===== config.mk =====
export PLATFORM = ihp-sg13g2
export DESIGN_NAME = sim_run_supervisor
export DESIGN_NICKNAME = d
export VERILOG_FILES = /design/src/rtl/sim_run_supervisor_pkg.sv /design/src/rtl/sim_run_supervisor_commit_popcount.sv /design/src/rtl/sim_run_supervisor.sv
export SDC_FILE = /design/constraint.sdc
export NUM_CORES = 1
export LEC_CHECK = 0
export ABC_AREA = 1
export BUFFER_PORTS_ARGS = -buffer_cell sg13g2_buf_2
export CAP_MARGIN = 25
export CORE_MARGIN = 35
export CORE_UTILIZATION = 51
export CTS_CLUSTER_SIZE = 8
export DETAILED_ROUTE_END_ITERATION = 10
export PLACE_DENSITY_LB_ADDON = 0.25
export SLEW_MARGIN = 20
export SYNTH_ARGS = -nofsm -noshare
export SYNTH_HDL_FRONTEND = slang
export SYNTH_SLANG_ARGS = --single-unit

===== constraint.sdc =====
create_clock -name clk -period 2.5 [get_ports clk]
set_input_delay 0 -clock clk [delete_from_list [all_inputs] [get_ports clk]]
set_output_delay 0 -clock clk [all_outputs]
set_load 0.01 [all_outputs]

===== src/rtl/sim_run_supervisor_pkg.sv =====
// Shared types and sizing helpers for the run supervisor.
package sim_run_pkg;

  typedef enum logic [2:0] {LOAD, RUN, DRAIN, HALT, FAIL} run_state_t;

  typedef enum logic [2:0] {
    CAUSE_NONE     = 3'd0,
    CAUSE_TIMEOUT  = 3'd1,
    CAUSE_MON_ERR  = 3'd2,
    CAUSE_MEM_ERR  = 3'd3,
    CAUSE_DEADLOCK = 3'd4
  } fail_cause_t;

  localparam int unsigned DEFAULT_CHANNELS = 8;
  localparam int unsigned POP_W = $clog2(DEFAULT_CHANNELS + 1);

  function automatic int unsigned pop_width(input int unsigned channels);
    return $clog2(channels + 1);
  endfunction

  // Width of a down-window counter that counts 0..n-1 (never narrower than 1 bit).
  function automatic int unsigned ctr_width(input int unsigned n);
    return (n > 1) ? $clog2(n) : 1;
  endfunction

endpackage


===== src/rtl/sim_run_supervisor_commit_popcount.sv =====
// Combinational population count of the per-channel commit strobes.
module commit_popcount
  import sim_run_pkg::*;
#(
  parameter int unsigned CHANNELS = DEFAULT_CHANNELS,
  parameter int unsigned PW       = pop_width(CHANNELS)
) (
  input  logic [CHANNELS-1:0] bits,
  output logic [PW-1:0]       count
);

  always_comb begin
    count = '0;
    for (int i = 0; i < CHANNELS; i++) begin
      count = count + PW'(bits[i]);
    end
  end

endmodule


===== src/rtl/sim_run_supervisor.sv =====
// Run supervisor: halt/timeout/error/deadlock arbitration with cycle and commit counting.
// Optional deadlock watchdog enabled by defining SIM_RUN_SUPERVISOR_DEADLOCK_EN.
module sim_run_supervisor
  import sim_run_pkg::*;
#(
  parameter int unsigned CHANNELS        = DEFAULT_CHANNELS,
  parameter int unsigned CNT_W           = 32,
  parameter int unsigned DRAIN_CYCLES    = 5,
  parameter int unsigned DEADLOCK_CYCLES = 10000
) (
  input  logic                clk,
  input  logic                rst,
  input  logic [CNT_W-1:0]    timeout_limit,
  input  logic [CHANNELS-1:0] commit_valid,
  input  logic [CHANNELS-1:0] halt,
  input  logic                mon_error,
  input  logic                mem_error,
  output logic                done,
  output logic                pass,
  output logic [2:0]          fail_cause,
  output logic [CNT_W-1:0]    cycle_count,
  output logic [63:0]         commit_count
);

  localparam int unsigned PW      = pop_width(CHANNELS);
  localparam int unsigned DRAIN_W = ctr_width(DRAIN_CYCLES);
  localparam logic [DRAIN_W-1:0] DRAIN_LAST =
      DRAIN_W'((DRAIN_CYCLES > 0) ? DRAIN_CYCLES - 1 : 0);
  localparam logic [CNT_W-1:0] CNT_ONE = CNT_W'(1);

  run_state_t         state_q;
  logic [CNT_W-1:0]   limit_q;
  logic [DRAIN_W-1:0] drain_cnt_q;
  logic [PW-1:0]      pop;

  logic               halt_hit;
  logic               timeout_hit;
  logic               error_hit;
  logic               deadlock_hit;
  fail_cause_t        error_cause;
  logic [CNT_W-1:0]   cycle_next;
  logic [64:0]        commit_sum;
  logic [63:0]        commit_next;

  commit_popcount #(
    .CHANNELS(CHANNELS),
    .PW      (PW)
  ) u_popcount (
    .bits (commit_valid),
    .count(pop)
  );

  always_comb begin
    halt_hit    = |(halt & commit_valid);
    timeout_hit = (limit_q != '0) && (cycle_count == limit_q - CNT_ONE);
    error_hit   = mon_error | mem_error;
    error_cause = mon_error ? CAUSE_MON_ERR : CAUSE_MEM_ERR;
    cycle_next  = (&cycle_count) ? cycle_count : cycle_count + CNT_ONE;
    commit_sum  = {1'b0, commit_count} + 65'(pop);
    commit_next = commit_sum[64] ? '1 : commit_sum[63:0];
  end

`ifdef SIM_RUN_SUPERVISOR_DEADLOCK_EN
  localparam int unsigned IDLE_W = ctr_width(DEADLOCK_CYCLES);
  localparam logic [IDLE_W-1:0] IDLE_LAST =
      IDLE_W'((DEADLOCK_CYCLES > 0) ? DEADLOCK_CYCLES - 1 : 0);

  logic [IDLE_W-1:0] idle_cnt_q;

  assign deadlock_hit = ~(|commit_valid) && (idle_cnt_q == IDLE_LAST);
`else
  // Parameter stays referenced so both builds share one interface.
  assign deadlock_hit = 1'b0 && (DEADLOCK_CYCLES != 0);
`endif

  always_ff @(posedge clk or posedge rst) begin
    if (rst) begin
      state_q      <= LOAD;
      limit_q      <= '0;
      drain_cnt_q  <= '0;
      done         <= 1'b0;
      pass         <= 1'b0;
      fail_cause   <= CAUSE_NONE;
      cycle_count  <= '0;
      commit_count <= '0;
`ifdef SIM_RUN_SUPERVISOR_DEADLOCK_EN
      idle_cnt_q   <= '0;
`endif
    end else begin
      unique case (state_q)
        LOAD: begin
          limit_q <= timeout_limit;
          state_q <= RUN;
        end

        RUN: begin
          cycle_count  <= cycle_next;
          commit_count <= commit_next;
`ifdef SIM_RUN_SUPERVISOR_DEADLOCK_EN
          idle_cnt_q   <= (|commit_valid) ? '0 : idle_cnt_q + IDLE_W'(1);
`endif
          // Exit priority: halt, timeout, monitor/memory error, deadlock.
          if (halt_hit) begin
            state_q    <= HALT;
            done       <= 1'b1;
            pass       <= 1'b1;
            fail_cause <= CAUSE_NONE;
          end else if (timeout_hit) begin
            state_q    <= FAIL;
            done       <= 1'b1;
            fail_cause <= CAUSE_TIMEOUT;
          end else if (error_hit) begin
            fail_cause  <= error_cause;
            drain_cnt_q <= '0;
            if (DRAIN_CYCLES == 0) begin
              state_q <= FAIL;
              done    <= 1'b1;
            end else begin
              state_q <= DRAIN;
            end
          end else if (deadlock_hit) begin
            state_q    <= FAIL;
            done       <= 1'b1;
            fail_cause <= CAUSE_DEADLOCK;
          end
        end

        DRAIN: begin
          cycle_count  <= cycle_next;
          commit_count <= commit_next;
          if (drain_cnt_q == DRAIN_LAST) begin
            state_q <= FAIL;
            done    <= 1'b1;
          end else begin
            drain_cnt_q <= drain_cnt_q + DRAIN_W'(1);
          end
        end

        HALT, FAIL: begin
          state_q <= state_q;
        end

        default: state_q <= LOAD;
      endcase
    end
  end

endmodule


# Word level (Yosys, flattened, before mapping)
# Cells that the tools add are included.
[classes]
n_addsub = 11
n_mul = 0
div = 0
magnitude_cmp = 0
eq_ne = 13
n_shift = 0
n_mux = 19
bitwise = 4
reduce_logical = 15
[op_table]
columns = ["op", "n"]
rows = [
  ["64-bit by 4-bit adder with 65-bit output", 1],
  ["64-bit 2-to-1 mux", 1],
  ["3-bit 2-to-1 mux", 11],
  ["32-bit by 1-bit adder with 32-bit output, second input constant", 1],
  ["32-bit == test", 1],
  ["32-bit AND reduction", 1],
  ["32-bit nonzero test", 1],
  ["32-bit by 1-bit subtractor with 32-bit output, second input constant", 1],
  ["4-bit by 1-bit adder with 4-bit output", 6],
  ["3-bit one-hot mux with 4 select lines", 1],
  ["2-bit != test, second input constant", 5],
  ["8-bit AND", 1],
  ["8-bit OR reduction", 1],
  ["3-bit by 2-bit == test with 1-bit output, second input constant", 2],
  ["3-bit == test, second input constant", 2],
  ["3-bit one-hot mux with 2 select lines", 1],
  ["2-bit AND reduction", 3],
  ["3-bit AND reduction", 2],
  ["5-bit AND reduction", 1],
  ["1-bit 2-to-1 mux", 4],
  ["4-bit != test, second input constant", 1],
  ["2-bit OR reduction", 2],
  ["3-bit by 1-bit adder with 3-bit output, second input constant", 1],
  ["3-bit by 1-bit == test with 1-bit output, second input constant", 1],
  ["other kinds (9)", 10],
]
[word_totals]
regBits = 139
latch_bits = 0
ramBits = 0
rom_bits = 0
input_bits = 52
output_inout_bits = 101
word_cells = 70
n_memories = 0

# Depth between registers and ports, before layout
[depth]
word_depth = 9
ltp_mapped = 32
depth_no_buf = 30

# By module
# A second synthesis with hierarchy kept.
[unflattened]
cells_unflattened = 1033
area_unflattened_um2 = 14683.9
[modules_own_cells]
columns = ["module", "instances", "cells_per_inst", "area_per_inst_um2", "seq_area_each_um2"]
rows = [
  ["sim_run_supervisor", 1, 989, 14297.4, 6760.5],
  ["commit_popcount", 1, 44, 386.5, 0.0],
]

# Worst setup path before layout
# No wires, ideal clock.
[synth_timing]
path_type = "reg-to-reg"
startpoint = "register limit_q[0]"
endpoint = "register drain_cnt_q[0]"
setup_time_ns = 0.118
t_arrival_ns = 2.427
t_required_ns = 2.382
setup_slack_ns = -0.045
path_stages_with_launch = 26
path_buffers = 0
period_less_slack_ns = 2.545
path_cell_list = "dfrbpq_1 nor2_2 nand4_1 nor2_2 nand2b_2 nor2_2 nand2b_2 nor2_2 nand2b_2 nor2_2 nand2_2 nor3_2 nand2_2 nor2_2 nand2_2 nor2_2 nand3_1 xnor2_1 a21o_1 nor3_2 nand3_1 nand2_2 nand2_2 nand2_2 nand2_1 nand2_1"
[synth_between]
elab_chain_cells = 5
word_cells_on_any_way = 6
cone_classes = "add/sub (1); eq/ne (2); reduce/logical (3)"
[synth_rtl]
columns = ["item", "line_no", "source"]
rows = [
  ["start: declaration", "sim_run_supervisor.sv:32", "logic [CNT_W-1:0] limit_q;"],
  ["start signal: assignment", "sim_run_supervisor.sv:92", "limit_q <= timeout_limit;"],
  ["32-bit by 1-bit subtractor with 32-bit output", "sim_run_supervisor.sv:55", "timeout_hit = (limit_q != '0) && (cycle_count == limit_q - CNT_ONE);"],
  ["32-bit == test", "sim_run_supervisor.sv:55", ""],
  ["1-bit logical AND *", "sim_run_supervisor.sv:55", ""],
  ["2-bit != test (no source line) *", "n/a", ""],
  ["5-bit AND reduction (no source line) *", "n/a", ""],
  ["end signal: assignment", "sim_run_supervisor.sv:135", "drain_cnt_q <= drain_cnt_q + DRAIN_W'(1);"],
  ["end: declaration", "sim_run_supervisor.sv:33", "logic [DRAIN_W-1:0] drain_cnt_q;"],
]
# Mark *: on every way between the ends. The rest lies on a longest branch, timed or not.
# A chain may end at the register's enable or synchronous reset.

# Worst setup path after layout
# Ends and elaborated chain as after synthesis.

==> metrics.cfg <==
[timing]
finClkSkew_ns = 0.0114
slew_viol_final = 0
setup_violations = 5
final.min_clock_period_ns = 2.54
tightest_slew_ns = 0.521
period_share_pct = 102
slew_headroom_pct = 79.2
drv_fanout = 1
rsz0062_at_grt = true
fmaxAchievable_ghz = 0.394
hold_viol = 0
setup_slack_ns = -0.0396

[route]
drt_iter0_markers = 279
vias = 6787
wl_per_cell_microns = 25.6
first_pass_iters = 4
drcViolationCount = 0
drtAntennaViolNets = 0
routed_wirelength_microns = 31300
vias_per_cell = 5.56

[synthesis]
syn-num-nets = 952
seq_area_frac_synth_pct = 49.3
synth_compound_area_share_pct = 7.12
ys_ff_latch = 138
synth-simple-area-share_pct = 26.2
synthMuxAreaShare_pct = 2.78
syn_area_sq_um = 13700
synth-main-ff-cell = dfrbpq_1
yosysWarnings = 1
synth_comb_area_leader = simple AND/OR/NAND/NOR gates
synth-xor-area-share_pct = 8.90
synth_area_per_cell_sq_um = 15.2
synth_cells = 900
netlist-cell-type-count = 30

[die]
die_area_sq_um = 54700
tap-cell-count = 0
core_area_sq_um = 26000
die_w_microns = 234
initial_core_util_pct = 52.7
die_y_microns = 234
ioPinCount = 153
num_rows = 42

[clock_network]
clkTransAtPathRegs_ns = 0.03
htree_levels = 5
cts_max_path_buffers = 3
root_buffer = buf_8
tritoncts = built
cts.sinks = 138
cts_made_buffers = 49
clk_latency_ns = 0.37

[hold_path]
min_from = mem_error
hold_path_class = input port to register
hold_depth = 5
hold_end = drain_cnt_q[2]

[critical_path]
cp_max_fo = 6
startpoint_type = register
r2r_cells = 25
cp-end-kind = register
r2r-start = limit_q[0]
arrival_ns = 2.79
reg2reg_to = drain_cnt_q[0]
cp_data_required_time_ns = 2.75
path_class = register to register
reg2reg_setup_slack_ns = -0.04

[layout]
multi_input_area_sq_um = 6230
n_fill_cell = 1257
register_area_sq_um = 6760
final_nets = 1264
drive_gt1_share_pct = 21.1
area_growth_pct = 30.2
fin_area_sq_um = 17800
final_util_pct = 68.7
antenna_cells = 0
final_cell_mix = 153 x buf_2, 137 x dfrbpq_1, 132 x nand2_1
layout_commonest_cell = buf_2

[power_and_ir_drop]
p_sw_share_pct = 23.6
cellPowerDensity_nw_per_um2 = 463
irDropWorstVdd_mv = 5.24
p_int_w = 0.00630
total_power_w = 0.00826
pwr-share-comb_pct = 20.4
power.share.clock_pct = 32.9
seqPwrFrac_pct = 46.6
p_leak_nw = 635
p_sw_w = 0.00195

[placement]
placed_cell_area_sq_um = 15500
portBuffers = 151
dp_hpwl_microns = 23900
gp_congestion = 0.532

[global_routing]
antenna_found_initial = 0
grt_pass1_wl_microns = 46900
first_global_vias = 6848
grt_max_degree = 17
grt_overflow = 0
track_usage_pct = 7.44

[run_status]
failed_checks = max-fanout violations, negative setup slack
status = finished, violations left

[flow_run]
cap_violations = 0

==> layer usage <==
metal / share of wire, % / global-route usage [%] / up-vias / wire (microns)
Metal3: 41 / 11.1 / 102 / 12700
Metal2: 58 / 19.5 / 3030 / 18000
Metal4: 1.7 / 0 / 0 / 538
Metal1: - / - / 3655 / -
Metal5: 0 / 0 / - / 0
==> power groups by stage <==
stage	combinational [W]	sequential, W	clock [W]
final	0.00169	0.00385	0.00272
after detailed placement	0.00159	0.00387	0
after CTS	0.00165	0.00385	0.00274
after global routing	0.00186	0.00389	0.00285
after global placement	0.00155	0.00385	0
after floorplan	0.00113	0.00383	0
==> worst max path at each step <==
| stage | from | end | slack (ns) |
|---|---|---|---|
| after global placement | limit_q[2] | drain_cnt_q[2] | 0.002 |
| after CTS | limit_q[2] | drain_cnt_q[0] | -0.004 |
| after floorplan | limit_q[0] | drain_cnt_q[0] | -0.05 |
| after global routing | limit_q[1] | drain_cnt_q[0] | -0.35 |
| after detailed placement | limit_q[2] | drain_cnt_q[2] | -0.06 |
| final | limit_q[0] | drain_cnt_q[0] | -0.04 |
==> worst max-delay path, cell delays in order, from the launching register on <==
cell      delay [ns]
dfrbpq_1        0.18
nor2_2          0.07
nand4_1         0.15
nor2_2          0.10
nand2b_2        0.07
nor2_2          0.07
nand2b_2        0.06
nor2_2          0.07
nand2b_2        0.07
nor2_2          0.09
nand2_2         0.07
nor3_2          0.10
nand2_2         0.09
nor2_2          0.10
nand2_2         0.07
nor2_2          0.10
nand3_1         0.13
xnor2_1         0.14
a21o_1          0.13
nor3_2          0.08
nand3_1         0.16
nand2_2         0.06
nand2_2         0.11
nand2_2         0.08
nand2_1         0.05
nand2_1         0.04
==> state kept, by name, indices dropped and copies added (netlist names) <==
name,count
done,1
fail_cause,2
commit_count,64
cycle_count,32
limit_q,32
pass,1
state_q,3
drain_cnt_q,3
==> per-stage QoR <==
stage	hold slack [ns]	std cells	setup TNS, ns	worst slack [ns]
after global routing	0.0435	1220	-2.66	-0.351
after CTS	0.0347	1217	-0.00795	-0.00410
after detailed placement	0.183	1108	-0.436	-0.0594
final	0.0526	1220	-0.144	-0.0396
after global placement	0.180	1108	0	0.00191
after floorplan	0.114	900	-0.204	-0.0454
==> logic make-up (layout without fill, tap and decap cells) <==
| kind of cell | Yosys count | count (layout) |
|---|---|---|
| and+or+nand+nor | 417 | 417 |
| DFF | 138 | 138 |
| buffers and inverters | 134 | 454 |
| AOI/OAI and AO/OA | 105 | 105 |
| xor gates and xnor gates | 84 | 84 |
| muxes | 21 | 21 |
| other | 1 | 1 |
==> cell usage after synthesis, drive strengths merged, types with 6 or more instances <==
cell type | count | area (sq um)
nand2 | 150 | 1120
nor3 | 34 | 374
o21ai | 50 | 454
xor2 | 7 | 102
nand3 | 60 | 544
nor2b | 24 | 229
inv | 114 | 621
nand4 | 14 | 152
buf | 20 | 151
nor4 | 7 | 76.2
dfrbpq | 138 | 6760
a21oi | 47 | 432
nand2b | 22 | 221
nor2 | 89 | 675
and3 | 9 | 114
a22oi | 6 | 65.1
xnor2 | 77 | 1120
mux2 | 21 | 381
==> what timing repair did <==
| action | CTS | global route |
|---|---|---|
| endpoints found under the hold margin | 37 | 0 |
| pin swaps | 2 | 3 |
| hold buffers | 36 | 0 |
| setup buffers | 14 | 5 |
| resized for setup | 3 | 17 |
| endpoints found under the setup margin | 7 | 16 |
==> cell type report <==
| cell class | instances | area share (%) |
|---|---|---|
| Sequential cell | 138 | 37.9 |
| Clock buffer | 49 | 8.43 |
| Tie cell | 1 | 0.0407 |
| Clock inverter | 10 | 0.305 |
| Inverter | 114 | 3.53 |
| Timing Repair Buffer | 281 | 14.9 |
| Multi-Input combinational cell | 627 | 34.9 |
Note: power is estimated with default switching activity, not from simulation.
